### config.mk
export PLATFORM = asap7
export DESIGN_NAME = spi_frame_sender
export DESIGN_NICKNAME = d
export VERILOG_FILES = /design/src/rtl/spi_frame_sender_pkg.sv /design/src/rtl/spi_frame_sender_bit_shifter.sv /design/src/rtl/spi_frame_sender.sv
export SDC_FILE = /design/constraint.sdc
export NUM_CORES = 1
export LEC_CHECK = 0
export BUFFER_PORTS_ARGS = -buffer_cell BUFx2_ASAP7_75t_R
export CORE_MARGIN = 0.75
export CORE_UTILIZATION = 49
export CORNER = WC
export CTS_CLUSTER_DIAMETER = 30
export CTS_CLUSTER_SIZE = 12
export DETAILED_ROUTE_END_ITERATION = 16
export MAX_ROUTING_LAYER = M5
export PLACE_DENSITY = 0.72
export SLEW_MARGIN = 30
export SYNTH_ARGS = -nofsm -noshare
export SYNTH_HDL_FRONTEND = slang
export SYNTH_SLANG_ARGS = --single-unit
export TNS_END_PERCENT = 50
### constraint.sdc
# times in ps, capacitances in fF
create_clock -name clk -period 1207 [get_ports clk]
set_clock_uncertainty 15 [all_clocks]
set_input_delay 241.4 -clock clk [delete_from_list [all_inputs] [get_ports clk]]
set_output_delay 241.4 -clock clk [all_outputs]
set_load 0.5 [all_outputs]
### src/rtl/spi_frame_sender_pkg.sv
// Shared constants and FSM encoding for the image/control SPI transmit link.
package spi_frame_sender_pkg;
    localparam logic SCLK_IDLE = 1'b0;
    localparam logic ALT_IMG   = 1'b0;
    localparam logic ALT_CTRL  = 1'b1;
    localparam int   WORD_W    = 64;
    localparam int   ADDR_W    = 8;

    typedef enum logic [2:0] {
        ST_IDLE,
        ST_PRE,
        ST_FETCH,
        ST_LOAD,
        ST_SHIFT,
        ST_POST,
        ST_DONE
    } state_t;
endpackage

### src/rtl/spi_frame_sender_bit_shifter.sv
// 64-bit MSB-first shifter with SCLK divider; shifts one word per load/go and pulses bit_done.
module spi_bit_shifter
    import spi_frame_sender_pkg::*;
#(
    parameter int HALF_DIV = 4
) (
    input  logic              clk,
    input  logic              rst,
    input  logic              load,
    input  logic [WORD_W-1:0] load_data,
    input  logic              go,
    output logic              sclk,
    output logic              mosi,
    output logic              bit_done
);
    localparam logic [7:0] DIV_LAST  = 8'(HALF_DIV - 1);
    localparam logic [6:0] BITS_LAST = 7'(WORD_W);

    logic [WORD_W-1:0] shreg;
    logic [7:0]        div_cnt;
    logic [6:0]        bit_cnt;
    logic              active;
    logic              fall_now;

    always_comb begin
        fall_now = active && (div_cnt == DIV_LAST) && (sclk != SCLK_IDLE);
    end

    always_ff @(posedge clk) begin
        if (load)
            shreg <= load_data;
        else if (fall_now)
            shreg <= {shreg[WORD_W-2:0], 1'b0};
    end

    always_ff @(posedge clk) begin
        if (rst) begin
            active   <= 1'b0;
            sclk     <= SCLK_IDLE;
            mosi     <= 1'b0;
            bit_done <= 1'b0;
            div_cnt  <= 8'd0;
            bit_cnt  <= 7'd0;
        end else begin
            bit_done <= 1'b0;
            if (load)
                mosi <= load_data[WORD_W-1];
            if (go) begin
                active  <= 1'b1;
                div_cnt <= 8'd0;
                bit_cnt <= 7'd0;
                sclk    <= SCLK_IDLE;
            end else if (active) begin
                if (div_cnt != DIV_LAST) begin
                    div_cnt <= div_cnt + 8'd1;
                end else begin
                    div_cnt <= 8'd0;
                    if (sclk == SCLK_IDLE) begin
                        sclk    <= ~SCLK_IDLE;
                        bit_cnt <= bit_cnt + 7'd1;
                    end else begin
                        sclk <= SCLK_IDLE;
                        // next bit appears on the fall so it is stable across the following rise
                        if (bit_cnt == BITS_LAST) begin
                            active   <= 1'b0;
                            bit_done <= 1'b1;
                            mosi     <= 1'b0;
                        end else begin
                            mosi <= shreg[WORD_W-2];
                        end
                    end
                end
            end
        end
    end
endmodule

### src/rtl/spi_frame_sender.sv
// SPI master for the image/control link: sequences alt guards, BRAM fetches and word shifts.
module spi_frame_sender
    import spi_frame_sender_pkg::*;
#(
    parameter logic [7:0] MAX_POS  = 8'd191,
    parameter int         HALF_DIV = 4,
    parameter int         RD_LAT   = 1,
    parameter int         GAP_CYC  = 8
) (
    input  logic              clk,
    input  logic              rst,
    input  logic              start_img,
    input  logic              start_ctrl,
    input  logic [WORD_W-1:0] ctrl_word,
    output logic [ADDR_W-1:0] bram_addr,
    output logic              bram_en,
    input  logic [WORD_W-1:0] bram_data,
    output logic              busy,
    output logic              done,
    output logic              SPI_sclk,
    output logic              SPI_mosi,
    output logic              SPI_alt
);
    localparam logic [7:0] GAP_LAST = 8'(GAP_CYC - 1);
    localparam logic [1:0] RD_LAST  = 2'(RD_LAT);

    state_t            state;
    logic              tgt;
    logic              pre_phase;
    logic [7:0]        gap_cnt;
    logic [1:0]        rd_cnt;
    logic [WORD_W-1:0] ctrl_lat;
    logic              sh_load;
    logic [WORD_W-1:0] sh_data;
    logic              bit_done;

    always_comb begin
        sh_load = (state == ST_LOAD) || ((state == ST_FETCH) && (rd_cnt == RD_LAST));
        sh_data = (state == ST_LOAD) ? ctrl_lat : bram_data;
    end

    always_ff @(posedge clk) begin
        if ((state == ST_IDLE) && start_ctrl && !start_img)
            ctrl_lat <= ctrl_word;
    end

    always_ff @(posedge clk) begin
        if (rst) begin
            state     <= ST_IDLE;
            tgt       <= ALT_CTRL;
            pre_phase <= 1'b0;
            gap_cnt   <= 8'd0;
            rd_cnt    <= 2'd0;
            bram_addr <= '0;
            bram_en   <= 1'b0;
            busy      <= 1'b0;
            done      <= 1'b0;
            SPI_alt   <= 1'b1;
        end else begin
            done <= 1'b0;
            case (state)
                ST_IDLE: begin
                    if (start_img || start_ctrl) begin
                        tgt       <= start_img ? ALT_IMG : ALT_CTRL;
                        SPI_alt   <= start_img ? ~ALT_IMG : ~ALT_CTRL;
                        busy      <= 1'b1;
                        bram_addr <= '0;
                        gap_cnt   <= 8'd0;
                        pre_phase <= 1'b0;
                        state     <= ST_PRE;
                    end
                end
                // guard: ~tgt then tgt, the alt edge resets the receiver's word position
                ST_PRE: begin
                    if (gap_cnt != GAP_LAST) begin
                        gap_cnt <= gap_cnt + 8'd1;
                    end else begin
                        gap_cnt <= 8'd0;
                        if (!pre_phase) begin
                            pre_phase <= 1'b1;
                            SPI_alt   <= tgt;
                        end else if (tgt == ALT_IMG) begin
                            bram_en <= 1'b1;
                            rd_cnt  <= 2'd0;
                            state   <= ST_FETCH;
                        end else begin
                            state <= ST_LOAD;
                        end
                    end
                end
                ST_FETCH: begin
                    bram_en <= 1'b0;
                    if (rd_cnt == RD_LAST)
                        state <= ST_SHIFT;
                    else
                        rd_cnt <= rd_cnt + 2'd1;
                end
                ST_LOAD: state <= ST_SHIFT;
                ST_SHIFT: begin
                    if (bit_done) begin
                        if ((tgt == ALT_IMG) && (bram_addr != MAX_POS)) begin
                            bram_addr <= bram_addr + 8'd1;
                            bram_en   <= 1'b1;
                            rd_cnt    <= 2'd0;
                            state     <= ST_FETCH;
                        end else begin
                            gap_cnt <= 8'd0;
                            state   <= ST_POST;
                        end
                    end
                end
                ST_POST: begin
                    if (gap_cnt != GAP_LAST) begin
                        gap_cnt <= gap_cnt + 8'd1;
                    end else begin
                        SPI_alt <= 1'b1;
                        busy    <= 1'b0;
                        done    <= 1'b1;
                        state   <= ST_DONE;
                    end
                end
                ST_DONE: state <= ST_IDLE;
                default: state <= ST_IDLE;
            endcase
        end
    end

    spi_bit_shifter #(
        .HALF_DIV (HALF_DIV)
    ) u_shifter (
        .clk       (clk),
        .rst       (rst),
        .load      (sh_load),
        .load_data (sh_data),
        .go        (sh_load),
        .sclk      (SPI_sclk),
        .mosi      (SPI_mosi),
        .bit_done  (bit_done)
    );
endmodule

### asap7_excerpts/config.mk
# Excerpt of asap7/config.mk
# The design's config.mk overrides what is set with ?=.
export DONT_USE_CELLS          = *x1p*_ASAP7* *xp*_ASAP7*
export DONT_USE_CELLS          += SDF* ICG*
export MIN_ROUTING_LAYER       ?= M2
export MIN_CLK_ROUTING_LAYER   ?= M4
export MAX_ROUTING_LAYER       ?= M7
### asap7_excerpts/tech.lef
# Excerpt of asap7/lef/asap7_tech_1x_201209.lef
LAYER M1
  TYPE ROUTING ;
  DIRECTION VERTICAL ;
  PITCH 0.036 ;
  WIDTH 0.018 ;
END M1
LAYER M2
  TYPE ROUTING ;
  DIRECTION HORIZONTAL ;
  WIDTH 0.018 ;
  PITCH 0.045 0.036 ;
END M2
LAYER M3
  TYPE ROUTING ;
  DIRECTION VERTICAL ;
  PITCH 0.036 ;
  WIDTH 0.018 ;
END M3
LAYER M4
  TYPE ROUTING ;
  DIRECTION HORIZONTAL ;
  PITCH 0.048 ;
  WIDTH 0.024 ;
END M4
LAYER M5
  TYPE ROUTING ;
  DIRECTION VERTICAL ;
  PITCH 0.048 ;
  WIDTH 0.024 ;
END M5
LAYER M6
  TYPE ROUTING ;
  DIRECTION HORIZONTAL ;
  PITCH 0.064 ;
  WIDTH 0.032 ;
END M6
LAYER M7
  TYPE ROUTING ;
  DIRECTION VERTICAL ;
  PITCH 0.064 ;
  WIDTH 0.032 ;
  TYPE ROUTING ;
  DIRECTION VERTICAL ;
END M7
# Excerpt of asap7/lef/asap7sc7p5t_28_R_1x_220121a.lef
SITE asap7sc7p5t
  CLASS CORE ;
  SIZE 0.054 BY 0.270 ;
END asap7sc7p5t
### asap7_excerpts/setRC.tcl
# Excerpt of asap7/setRC.tcl
# Resistance in kohm and capacitance in fF, per um of wire. Final timing uses extracted values instead.
set_layer_rc -layer M2 -resistance 4.62311E-02 -capacitance 1.84542E-01
set_layer_rc -layer M3 -resistance 3.63251E-02 -capacitance 1.53955E-01
set_layer_rc -layer M4 -resistance 2.03083E-02 -capacitance 1.89434E-01
set_layer_rc -layer M5 -resistance 1.93005E-02 -capacitance 1.71593E-01
set_layer_rc -layer M6 -resistance 1.18619E-02 -capacitance 1.76146E-01
set_layer_rc -layer M7 -resistance 1.25311E-02 -capacitance 1.47030E-01
set_wire_rc -signal -resistance 3.23151E-02 -capacitance 1.73323E-01
set_wire_rc -clock -resistance 5.13971E-02 -capacitance 1.44549E-01
### asap7_excerpts/cells.lib
/* Excerpt of the cell library that the flow read, with its values unchanged. Cells: for some kinds
   of gate, the type with the most total area after synthesis of run 1. It also covers part of the
   worst setup path after layout of run 1. Some of that path's arcs have their delay table, with
   only the index points near the path's slews and loads. Where several tables fit an arc's edges,
   the slowest sets its delay; tables that set no delay on this path are left out. Units and nominal
   conditions, the same in each file, are given once. Other cells, attributes and tables are
   omitted. */
/* asap7/lib/NLDM/asap7sc7p5t_AO_RVT_SS_nldm_211120.lib.gz */
library (asap7sc7p5t_AO_RVT_SS_nldm_211120) {
  delay_model : table_lookup;
  capacitive_load_unit (1,ff);
  leakage_power_unit : "1pW";
  time_unit : "1ps";
  voltage_unit : "1V";
  nom_temperature : 100;
  nom_voltage : 0.63;
  operating_conditions (PVT_0P63V_100C) {
    process : 1;
    temperature : 100;
    voltage : 0.63;
  }
  lu_table_template (delay_template_7x7_x1) {
    variable_1 : input_net_transition;
    variable_2 : total_output_net_capacitance;
  }
  cell (AO21x1_ASAP7_75t_R) {
    area : 0.08748;
    leakage_power () {
      value : 1595.57;
    }
    pin (Y) {
      direction : output;
      function : "(A1 * A2) + (B)";
      max_capacitance : 46.08;
      timing () {
        related_pin : "B";
        timing_sense : positive_unate;
        timing_type : combinational;
        when : "(!A1 * A2)";
        cell_rise (delay_template_7x7_x1) {
          index_1 ("20, 40, 80");
          index_2 ("0.72, 1.44");
          values ( \
            "25.0036, 29.9268", \
            "30.6768, 35.6699", \
            "38.6171, 43.681" \
          );
        }
      }
    }
    pin (A1) {
      direction : input;
      capacitance : 0.514506;
    }
    pin (A2) {
      direction : input;
      capacitance : 0.528252;
    }
    pin (B) {
      direction : input;
      capacitance : 0.529141;
    }
  }
}
/* asap7/lib/NLDM/asap7sc7p5t_INVBUF_RVT_SS_nldm_220122.lib.gz */
library (asap7sc7p5t_INVBUF_RVT_SS_nldm_211120) {
  lu_table_template (delay_template_7x7_x1) {
    variable_1 : input_net_transition;
    variable_2 : total_output_net_capacitance;
  }
  cell (BUFx6f_ASAP7_75t_R) {
    area : 0.1458;
    pin (Y) {
      direction : output;
      function : "A";
      max_capacitance : 184.32;
      timing () {
        related_pin : "A";
        timing_sense : positive_unate;
        timing_type : combinational;
        cell_rise (delay_template_7x7_x1) {
          index_1 ("20, 40, 80, 160");
          index_2 ("5.76, 11.52, 23.04, 46.08");
          values ( \
            "29.8465, 36.5101, 49.2132, 74.2049", \
            "36.4116, 43.1712, 55.8653, 80.8319", \
            "45.89, 52.7456, 65.4894, 90.5078", \
            "59.2984, 66.3618, 79.146, 104.113" \
          );
        }
      }
    }
    pin (A) {
      direction : input;
      capacitance : 1.11924;
    }
  }
  cell (INVx1_ASAP7_75t_R) {
    area : 0.04374;
    pin (Y) {
      direction : output;
      function : "!A";
      max_capacitance : 46.08;
      timing () {
        related_pin : "A";
        timing_sense : negative_unate;
        timing_type : combinational;
        cell_rise (delay_template_7x7_x1) {
          index_1 ("40, 80, 160");
          index_2 ("1.44, 2.88, 5.76");
          values ( \
            "26.8262, 36.9058, 55.3468", \
            "36.0015, 49.924, 70.5385", \
            "47.861, 67.3146, 96.2208" \
          );
        }
      }
    }
    pin (A) {
      direction : input;
      capacitance : 0.578766;
    }
  }
}
/* asap7/lib/NLDM/asap7sc7p5t_OA_RVT_SS_nldm_211120.lib.gz */
library (asap7sc7p5t_OA_RVT_SS_nldm_211120) {
  cell (OA211x2_ASAP7_75t_R) {
    area : 0.11664;
    leakage_power () {
      value : 2244.72;
    }
    pin (Y) {
      direction : output;
      function : "(A1 * B * C) + (A2 * B * C)";
      max_capacitance : 92.16;
    }
    pin (A1) {
      direction : input;
      capacitance : 0.452518;
    }
    pin (A2) {
      direction : input;
      capacitance : 0.481403;
    }
    pin (B) {
      direction : input;
      capacitance : 0.364942;
    }
    pin (C) {
      direction : input;
      capacitance : 0.375156;
    }
  }
}
/* asap7/lib/NLDM/asap7sc7p5t_SEQ_RVT_SS_nldm_220123.lib */
library (asap7sc7p5t_SEQ_RVT_SS_nldm_220123) {
  lu_table_template (delay_template_7x7) {
    variable_1 : input_net_transition;
    variable_2 : total_output_net_capacitance;
  }
  cell (DFFHQNx1_ASAP7_75t_R) {
    area : 0.2916;
    leakage_power () {
      value : 3148.24;
    }
    pin (QN) {
      direction : output;
      function : "IQN";
      max_capacitance : 46.08;
      timing () {
        related_pin : "CLK";
        timing_sense : non_unate;
        timing_type : rising_edge;
        cell_fall (delay_template_7x7) {
          index_1 ("10, 20, 40");
          index_2 ("5.76, 11.52, 23.04");
          values ( \
            "111.196, 142.39, 199.458", \
            "114.813, 145.952, 203.077", \
            "121.647, 152.842, 209.916" \
          );
        }
      }
    }
    pin (CLK) {
      direction : input;
      capacitance : 0.446638;
    }
    pin (D) {
      direction : input;
      capacitance : 0.524726;
    }
    ff (IQN,IQNN) {
      clocked_on : "CLK";
      next_state : "!D";
    }
  }
}
/* asap7/lib/NLDM/asap7sc7p5t_SIMPLE_RVT_SS_nldm_211120.lib.gz */
library (asap7sc7p5t_SIMPLE_RVT_SS_nldm_211120) {
  lu_table_template (delay_template_7x7_x1) {
    variable_1 : input_net_transition;
    variable_2 : total_output_net_capacitance;
  }
  cell (AND5x1_ASAP7_75t_R) {
    area : 0.11664;
    pin (Y) {
      direction : output;
      function : "(A * B * C * D * E)";
      max_capacitance : 368.64;
      timing () {
        related_pin : "E";
        timing_sense : positive_unate;
        timing_type : combinational;
        cell_rise (delay_template_7x7_x1) {
          index_1 ("80, 160");
          index_2 ("5.76, 11.52");
          values ( \
            "103.575, 141.381", \
            "111.814, 150.005" \
          );
        }
      }
    }
    pin (A) {
      direction : input;
      capacitance : 0.481024;
    }
    pin (B) {
      direction : input;
      capacitance : 0.433086;
    }
    pin (C) {
      direction : input;
      capacitance : 0.431762;
    }
    pin (D) {
      direction : input;
      capacitance : 0.431474;
    }
    pin (E) {
      direction : input;
      capacitance : 0.469494;
    }
  }
  cell (NAND2x1_ASAP7_75t_R) {
    area : 0.08748;
    leakage_power () {
      value : 1019.9;
    }
    pin (Y) {
      direction : output;
      function : "(!A) + (!B)";
      max_capacitance : 46.08;
    }
    pin (A) {
      direction : input;
      capacitance : 0.924899;
    }
    pin (B) {
      direction : input;
      capacitance : 0.924444;
    }
  }
}
; The excerpt's cells in the synthesized netlist of run 1
[synth_cells_by_type]
columns = cell, n, total_area_um2
row1 = DFFHQNx1, 173, 50.447
row2 = AO21x1, 141, 12.335
row3 = OA211x2, 67, 7.815
row4 = NAND2x1, 84, 7.348
row5 = INVx1, 98, 4.287
row6 = BUFx6f, 5, 0.729
row7 = AND5x1, 5, 0.583
row8 = other types (25), 344, 37.033
row9 = total, 917, 120.577

; Cell delays on the worst setup path of the routed design of run 1
; Loads are pin plus wire capacitance. Wire resistance can move a delay away from a plain table lookup.
[layout_path_start]
path_type = register to register
launch_clk_at_ps = 123.3
[layout_arcs]
columns = cell, pins, edge_in_out, wire_delay_in_ps, in_slew_ps, fanout, load_fF, cell_delay_ps, out_arrival_ps
row1 = DFFHQNx1, CLK -> QN, rise -> fall, 0.0, 24.8, 16, 11.57, 146.8, 270.1
row2 = INVx1, A -> Y, fall -> rise, 1.7, 141.6, 6, 3.46, 68.6, 340.4
row3 = AND5x1, E -> Y, rise -> rise, 0.1, 86.6, 2, 1.62, 77.0, 417.5
row4 = BUFx2, A -> Y, rise -> rise, 0.1, 40.1, 13, 11.43, 69.1, 486.7
row5 = BUFx6f, A -> Y, rise -> rise, 1.9, 90.9, 11, 9.41, 51.6, 540.3
row6 = BUFx6f, A -> Y, rise -> rise, 1.3, 31.9, 15, 12.74, 40.9, 582.4
row7 = BUFx6f, A -> Y, rise -> rise, 2.6, 38.9, 21, 19.11, 48.3, 633.3
row8 = BUFx16f, A -> Y, rise -> rise, 5.3, 58.1, 36, 30.74, 49.9, 688.6
row9 = BUFx16f, A -> Y, rise -> rise, 10.3, 51.7, 37, 30.86, 46.2, 745.1
row10 = NAND2x1, B -> Y, rise -> fall, 12.2, 56.2, 1, 0.47, 17.6, 774.9
row11 = OA211x2, C -> Y, fall -> fall, 0.0, 19.3, 1, 1.03, 58.2, 833.1
row12 = AOI211x1, C -> Y, fall -> rise, 0.1, 26.1, 1, 0.63, 22.7, 855.9
row13 = AO21x1, B -> Y, rise -> rise, 0.1, 48.3, 1, 0.59, 31.4, 887.4
[layout_capture]
t_arrival_ps = 887.4
required_ps = 1291.1
path_slack_ps = 403.7

==> results of run 1 <==
[cell type report]
type	count	area, sq um	share of cell area
clock buffer	23	4.520	0.03284
tap	114	3.324	0.02416
inverter	99	4.345	0.03157
timing repair buffer	166	14.29	0.1038
clock inverter	7	0.6124	0.004450
sequential	173	50.45	0.3666
multi-input combinational	576	60.08	0.4366
[where the power goes]
part / switching [uW] / internal [uW]
Sequential: 37.3 / 232
Combinational: 84.6 / 107
Clock: 49.1 / 62.8
[path summary, 6_finish.rpt]
check / start / end / slack [ps] / depth (start not counted)
setup / recovery: state[1] / u_shifter.shreg[62] / 404 / 12
hold / removal: bram_addr[5] / bram_addr[5] / 76 / 1
setup reg to reg: state[1] / u_shifter.shreg[62] / 404 / 12
hold reg to reg: bram_addr[5] / bram_addr[5] / 76 / 1
[flip-flops by register name, summed over array words and instances, names as in the netlist, 2 cells and up]
signal / cells
gap_cnt: 8
u_shifter.div_cnt: 8
rd_cnt: 2
u_shifter.bit_cnt: 7
bram_addr: 8
u_shifter.shreg: 63
state: 3
ctrl_lat: 64
[cells by family after synthesis]
| kind of cell | after synthesis | share of synthesized area |
|---|---|---|
| AO/OA/AOI/OAI | 302 | 0.2904 |
| AND/OR/NAND/NOR | 269 | 0.2012 |
| flip-flops | 173 | 0.4184 |
| buffers and inverters | 168 | 0.08331 |
| XOR/XNOR | 5 | 0.006651 |
[placed cells by master (no fill, tap or decap), types with 2 or more instances in the layout]
master	n
XNOR2x2	3
AND4x1	13
OR5x1	3
INVx1	98
BUFx10	19
NOR3x1	2
AOI211x1	65
BUFx6f	5
DFFHQNx1	173
BUFx2	149
OA211x2	67
INVx5	2
AND3x1	26
BUFx16f	4
BUFx4f	3
OR3x1	27
XOR2x2	2
AND5x1	5
AO21x1	141
BUFx3	3
NOR2x1	76
AND2x2	15
INVx3	4
OA21x2	6
BUFx12f	3
OR2x2	10
NAND2x1	84
OAI21x1	10
AOI21x1	9
OR4x1	7
[metrics by stage]
stage | utilization | power, uW | instance area [sq um]
floorplan | - | 444.0 | 120.6
global placement | 0.5374 | 459.7 | 129.5
detailed placement | 0.5411 | 462.2 | 130.4
CTS | 0.5624 | 572.5 | 135.6
global route | 0.5710 | 595.4 | 137.6
finish | 0.5710 | 574.2 | 137.6
[per-layer routing]
metal / vias up / global-route usage
M1: 3387 / -
M2: 4281 / 0.2183
M3: 335 / 0.1659
M4: 109 / 0.02764
M5: 0 / 0.03315
M6: 0 / -
M7: - / -
[critical path, cell delays in order (launching register included)]
cell,delay [ps]
DFFHQNx1,147
INVx1,69
AND5x1,77
BUFx2,69
BUFx6f,52
BUFx6f,41
BUFx6f,48
BUFx16f,50
BUFx16f,46
NAND2x1,18
OA211x2,58
AOI211x1,23
AO21x1,31
==> impl_metrics.json, run 1 <==
{
  "critical_path_class": "reg -> reg",
  "yosys-top-cells-count": "DFFHQNx1, AO21x1, INVx1",
  "outcome": "finished clean",
  "layout-drive-gt1-share": 0.2902,
  "drt_wl_total_mm": 2.192,
  "postCtsSetupBuffers": 0,
  "endpoint_kind": "register",
  "fin_crit_ps": 803.3,
  "route.m3.wl_mm": 1.004,
  "yosys.area.top_type_share": 0.4184,
  "worstPathMaxFanout": 37,
  "yosysWarnings": 1,
  "io_buffer_count": 145,
  "drt_pass1_iterations": 3,
  "grt.overflow.total": 0,
  "grt_max_degree": 93,
  "cts_sinks": 173,
  "wl_m2_um": 927,
  "arrival_ps": 887,
  "stdcell_count": 1158,
  "synthesis.nets": 1049,
  "hpwl_mm": 1.493,
  "core-area_sq_um": 241.0,
  "async_flop_share": 0,
  "num_vias": 8112,
  "max_freq_mhz": 1245,
  "gp_congestion": 0.5851,
  "m4WireLength_um": 144,
  "postSynthAreaPerCell_sq_um": 0.1315,
  "finalHoldViolCount": 0,
  "die_w_um": 17.19,
  "fin_tns_setup_ps": 0,
  "cts.htree.levels": 4,
  "track_usage": 0.1177,
  "fillers": 1253,
  "worst_ep_required_time_ps": 1291,
  "io_pins": 146,
  "dpl.cell_count": 1121,
  "via_per_inst": 7.005,
  "fin_crit_sh": 0.6655,
  "routedWlPerCell_um": 1.893,
  "antenna_cells": 0,
  "num-nets-final": 1165,
  "post_cts_resized": 0,
  "rsz0062_at_grt": "false",
  "synth_most_common_cell": "DFFHQNx1",
  "netlist_instances": 917,
  "ys_seq_area_frac": 0.4184,
  "cts_tree": "built",
  "grt_pass1_wl_mm": 3.583,
  "cts-root-buf": "BUFx4",
  "synth_area_sq_um": 120.6,
  "drv_cap": 0,
  "ys_ff_latch": 173,
  "whs_ps": 76.24,
  "path_clk_slew_ps": 27,
  "max_slew_margin": 0.3484,
  "synth_top_flop_cell": "DFFHQNx1",
  "p_per_area_mw_per_mm2": 4172,
  "max-clock-path-buffers": 2,
  "worst_pin_slew_ps": 208.5,
  "pre_cts_slack_ps": 447.6,
  "maxUsedRoutingLayer": "M5",
  "start_util": 0.5003,
  "synth_largest_area_cell": "DFFHQNx1",
  "finalSetupViolCount": 0,
  "cp-start-kind": "register",
  "drt_iter0_drc": 196,
  "hold_buffers": 0,
  "cellLeakagePower_uw": 1.613,
  "route.detailed.drc": 0,
  "fp.dieArea_sq_um": 295.4,
  "cts_inserted_buffers": 17,
  "drv_slew": 0,
  "grt_pass1_vias": 7696,
  "antenna_left": 0,
  "rows": 57,
  "clk-insertion-delay-late_ps": 125,
  "setup_slack_ps": 403.7,
  "hold_class": "reg -> reg",
  "ys_top_cells_by_area": "DFFHQNx1, AO21x1, AOI211x1",
  "die_y_um": 17.19,
  "peakVddDrop_mv": 1.742,
  "syn_to_final_growth_pct": 14.14,
  "synth_cell_types": 32
}
Power figures use the tool's default switching activity.
==> run 2, diff against run 1 <==
- ABC_AREA: not set -> 1
- PLACE_DENSITY: 0.72 -> 0.74
- clock period: 1207 -> 695 ps (I/O delays scaled with it)
==> impl_metrics.json, run 2 <==
{
  "max_freq_mhz": 1803,
  "worstPathMaxFanout": 41,
  "hold_buffers": 0,
  "r2r_cells": 9,
  "io_buffer_count": 145,
  "p_per_area_mw_per_mm2": 7090,
  "max_slew_margin": 0.3723,
  "num-nets-final": 1305,
  "drv_slew": 0,
  "synth_top_flop_cell": "DFFHQNx1",
  "finalHoldViolCount": 0,
  "pre_cts_slack_ps": 151.2,
  "reg2reg_setup_slack_ps": 140,
  "hold_class": "in -> reg",
  "regArea_sq_um": 50.45,
  "cts_sinks": 173,
  "max-clock-path-buffers": 2,
  "fp.dieArea_sq_um": 329.2,
  "ys_top_cells_by_area": "DFFHQNx1, NOR2x1, AOI21x1",
  "min_from": "ctrl_word[42]",
  "p_int_uw": 726.4,
  "routedWlPerCell_um": 1.735,
  "route.detailed.drc": 0,
  "arrival_ps": 657,
  "postSynthAreaPerCell_sq_um": 0.1288,
  "drt_iter0_drc": 146,
  "path_clk_slew_ps": 27,
  "fin_crit_ps": 554.7,
  "multi_input_area_sq_um": 74.78,
  "combPwrFrac": 0.370,
  "synth_cell_types": 30,
  "cts_tree": "built",
  "synth_area_sq_um": 135.7,
  "yosys-top-cells-count": "DFFHQNx1, NOR2x1, NAND2x1",
  "cts_inserted_buffers": 17,
  "track_usage": 0.1127,
  "hold_path_end": "ctrl_lat[42]",
  "layout-drive-gt1-share": 0.3578,
  "critical_path_class": "reg -> reg",
  "synthesis.nets": 1186,
  "syn_to_final_growth_pct": 10.62,
  "yosysWarnings": 1,
  "finalSetupViolCount": 0,
  "cp-start-kind": "register",
  "gp_congestion": 0.6188,
  "grt.overflow.total": 0,
  "cts-root-buf": "BUFx4",
  "cts.htree.levels": 4,
  "num_vias": 8487,
  "clk-insertion-delay-late_ps": 126,
  "via_per_inst": 6.493,
  "largest_register": "ctrl_lat",
  "synth_most_common_cell": "DFFHQNx1",
  "largest_register_ffs": 64,
  "synth_largest_area_cell": "DFFHQNx1",
  "worst_pin_slew_ps": 200.9,
  "hpwl_mm": 1.652,
  "yosys.area.top_type_share": 0.3716,
  "fillers": 1433,
  "stdcell_count": 1307,
  "netlist_instances": 1054,
  "endpoint_kind": "register",
  "setup_slack_ps": 140.3,
  "clock_power_share": 0.198,
  "ys_seq_area_frac": 0.3716,
  "antenna_cells": 0,
  "grt_pass1_wl_mm": 3.743,
  "start_util": 0.4955,
  "async_flop_share": 0,
  "grt_max_degree": 82,
  "seq_power_share": 0.432,
  "fin_tns_setup_ps": 0,
  "whs_ps": 29.27,
  "post_cts_resized": 0,
  "final_cell_mix": "DFFHQNx1, NOR2x1, BUFx2",
  "hold_path_depth": 2,
  "core-area_sq_um": 273.9,
  "layout.cells.most_common": "DFFHQNx1",
  "ys_ff_latch": 173,
  "drv_cap": 0,
  "drt_pass1_iterations": 4,
  "dpl.cell_count": 1276,
  "switching_share": 0.3159,
  "fin_crit_sh": 0.7982,
  "r2r_end": "u_shifter.shreg[42]",
  "peakVddDrop_mv": 2.973,
  "grt_pass1_vias": 8455,
  "antenna_left": 0,
  "p_sw_uw": 336.4,
  "die_w_um": 18.14,
  "die_y_um": 18.14,
  "cellLeakagePower_uw": 1.922,
  "drt_wl_total_mm": 2.267,
  "io_pins": 146,
  "r2r-start": "state[2]",
  "rows": 61,
  "rsz0062_at_grt": "false",
  "postCtsSetupBuffers": 0,
  "outcome": "finished clean",
  "worst_ep_required_time_ps": 797,
  "top_regs": "ctrl_lat x64, u_shifter.shreg x63"
}
## run 2: logic make-up after synthesis
kind of cell,after synthesis,share of synthesized area
XOR/XNOR,10,0.01182
buffers and inverters,121,0.07755
flip-flops,173,0.3716
AND/OR/NAND/NOR,417,0.2831
AO/OA/AOI/OAI,333,0.2559
## run 2: how the worst max path moves through the flow
stage | depth (start not counted) | slack (ps) | start | to
after floorplan | 11 | 273 | state[2] | u_shifter.shreg[24]
after global placement | 8 | 132 | state[2] | u_shifter.shreg[24]
after detailed placement | 9 | 151 | state[2] | u_shifter.shreg[42]
after CTS | 9 | 144 | state[2] | u_shifter.shreg[42]
after global routing | 9 | 125 | state[2] | u_shifter.shreg[43]
final | 9 | 140 | state[2] | u_shifter.shreg[42]
## run 2: cell type report
class	instances	share of cell area
clock buffers	23	0.03253
clock inverters	8	0.006603
inverters	57	0.01864
multi-input cells	760	0.4980
flip-flops and latches	173	0.3360
well taps	122	0.02369
repair buffers	164	0.08457
## run 2: worst max-delay path, cell delays in order, from the launching register on
cell and delay [ps]:
DFFHQNx1 163, INVx11 34, NOR2x2 29, INVx2 15, AO21x2 53, OAI21x1 33, BUFx3 55, BUFx6f 63
NOR2x1 32, AO21x2 42
## run 2: power groups by stage
stage | registers, uW | clock network (uW) | logic [uW]
final | 460 | 211 | 394
after CTS | 461 | 214 | 396
after global placement | 469 | 0 | 389
after detailed placement | 469 | 0 | 394
after floorplan | 458 | 0 | 378
after global routing | 466 | 221 | 418
## run 2: routing by layer
layer	vias up	routed length, um	global-route usage
M7	-	0	-
M6	0	0	-
M3	306	1100	0.1731
M4	112	162	0.02769
M5	0	97	0.02598
M1	3666	-	-
M2	4403	908	0.1962
## run 2: stage by stage
step                area [sq um]  total power, uW  utilization
floorplan                  135.7            835.8            -
global placement           143.8            858.3       0.5250
detailed placement         144.3            863.6       0.5267
CTS                        150.2             1071       0.5482
global route               150.2             1105       0.5482
finish                     150.2             1065       0.5482
==> run 3, diff against run 2 <==
- clock period: 695 -> 500 ps (I/O delays scaled with it)
==> impl_metrics.json, run 3 (same netlist as run 2, synthesis figures left out) <==
{
  "path_cells": "BUFx2, NAND3x1, NOR2x1, INVx1, NAND3x1, NOR2x1, NAND2x1, AOI21x1",
  "num_vias": 8984,
  "grt_pass1_wl_mm": 3.907,
  "fin_crit_ps": 478.7,
  "fin_tns_setup_ps": 0,
  "start_util": 0.4955,
  "num-nets-final": 1393,
  "rows": 61,
  "worstPathMaxFanout": 5,
  "postCtsSetupBuffers": 0,
  "layout.cells.most_common": "BUFx2",
  "antenna_cells": 0,
  "global_route.usage.m3": 0.1817,
  "cts_tree": "built",
  "largest_register_ffs": 64,
  "drt_iter0_drc": 181,
  "drt_pass1_iterations": 4,
  "drv_cap": 0,
  "grtUsagem4": 0.02227,
  "track_usage": 0.1171,
  "max_freq_mhz": 2089,
  "crit_slowest_cell": "DFFHQNx1",
  "max-clock-path-buffers": 2,
  "place_area_sq_um": 146.7,
  "worst-path-buf-inv": 2,
  "cts-root-buf": "BUFx4",
  "hpwl_mm": 1.718,
  "rsz0062_at_grt": "false",
  "via_per_inst": 6.436,
  "antenna_left": 0,
  "cp_slowest_stage_delay_ps": 120,
  "design_area_sq_um": 157.9,
  "fp.dieArea_sq_um": 329.2,
  "outcome": "finished clean",
  "cts_inserted_buffers": 17,
  "top_regs": "ctrl_lat x64, u_shifter.shreg x63",
  "arrival_ps": 560,
  "io_buffer_count": 145,
  "path_clk_slew_ps": 27,
  "drv_slew": 0,
  "startpoint": "state[2]",
  "finalHoldViolCount": 0,
  "drt_wl_total_mm": 2.365,
  "grt.overflow.total": 0,
  "die_w_um": 18.14,
  "p_per_area_mw_per_mm2": 9507,
  "fillers": 1427,
  "finalSetupViolCount": 0,
  "clk-insertion-delay-late_ps": 126,
  "cts.htree.levels": 4,
  "layout-drive-gt1-share": 0.4027,
  "worst_ep_required_time_ps": 582,
  "regArea_sq_um": 50.45,
  "route.detailed.drc": 0,
  "routedWlPerCell_um": 1.694,
  "die_y_um": 18.14,
  "grt_max_degree": 46,
  "r2r-start": "state[2]",
  "peakVddDrop_mv": 4.169,
  "cts_sinks": 173,
  "io_pins": 146,
  "min_from": "ctrl_word[19]",
  "path_delay_family": "simple AND/OR/NAND/NOR gates",
  "critical_path_class": "reg -> reg",
  "multi_input_area_sq_um": 74.78,
  "max_slew_margin": 0.5168,
  "cp-start-kind": "register",
  "fin_crit_sh": 0.9573,
  "endpoint_kind": "register",
  "core-area_sq_um": 273.9,
  "use_m2": 0.2030,
  "final_cell_mix": "BUFx2, DFFHQNx1, NOR2x1",
  "gp_congestion": 0.5953,
  "worst_pin_slew_ps": 154.6,
  "hold_class": "in -> reg",
  "cellLeakagePower_uw": 2.053,
  "top_usage_layer": "M2",
  "grt_pass1_vias": 8934,
  "largest_register": "ctrl_lat",
  "syn_to_final_growth_pct": 16.29
}
run 3: cell count changes in the layout (fill, tap and decap cells not counted), sizes merged:
cell	delta
BUF	+86
CKINVDC	+3
run 3: layout make-up:
cell class / instances / share of cell area
multi-input cells: 760 / 0.4737
clock inverters: 11 / 0.01191
well taps: 122 / 0.02254
inverters: 57 / 0.01773
clock buffers: 21 / 0.02891
repair buffers: 252 / 0.1256
flip-flops and latches: 173 / 0.3196
run 3: report_power, final:
part           leakage [uW]  total [uW]  internal (uW)  switching, uW
registers             0.475         635            554           80.2
logic                  1.46         572            303            268
clock network         0.114         294            162            132
total                  2.05        1500           1020            480
run 3: path summary, 6_finish.rpt:
kind | endpoint | slack, ps | depth (start not counted)
worst max register to register | state[1] | 21 | 8
worst min register to register | u_shifter.shreg[0] | 67 | 1
worst max-delay path | state[1] | 21 | 8
worst min-delay path | ctrl_lat[19] | 16 | 3
run 3: repair_timing:
item | CTS | global route
hold endpoints to repair | 64 | 1
hold buffers | 64 | 1
resized for setup | 0 | 0
run 3: tightest hold or removal path, cell delays in order:
cell and delay [ps]:
BUFx2 23, BUFx2 26, AO21x1 29
run 3: through the flow:
step / total power [uW] / hold WS (ps) / utilization / instances / setup WS [ps]
3_5_place_dp: 1213 / 65.84 / 0.5354 / 1299 / 29.01
5_1_grt: 1555 / 8.699 / 0.5763 / 1396 / 5.769
6_report: 1501 / 15.91 / 0.5763 / 1396 / 21.33
3_3_place_gp: 1208 / 63.69 / 0.5354 / 1299 / 33.20
4_1_cts: 1507 / 0.4118 / 0.5760 / 1395 / 23.67
2_1_floorplan: 1161 / 60.68 / - / 1054 / 77.65
run 3: layer usage:
metal  vias up  wire length, um
M1        3843                -
M6           0                0
M7           -                0
M4         129              129
M3         290             1144
M2        4722              969
M5           0              122
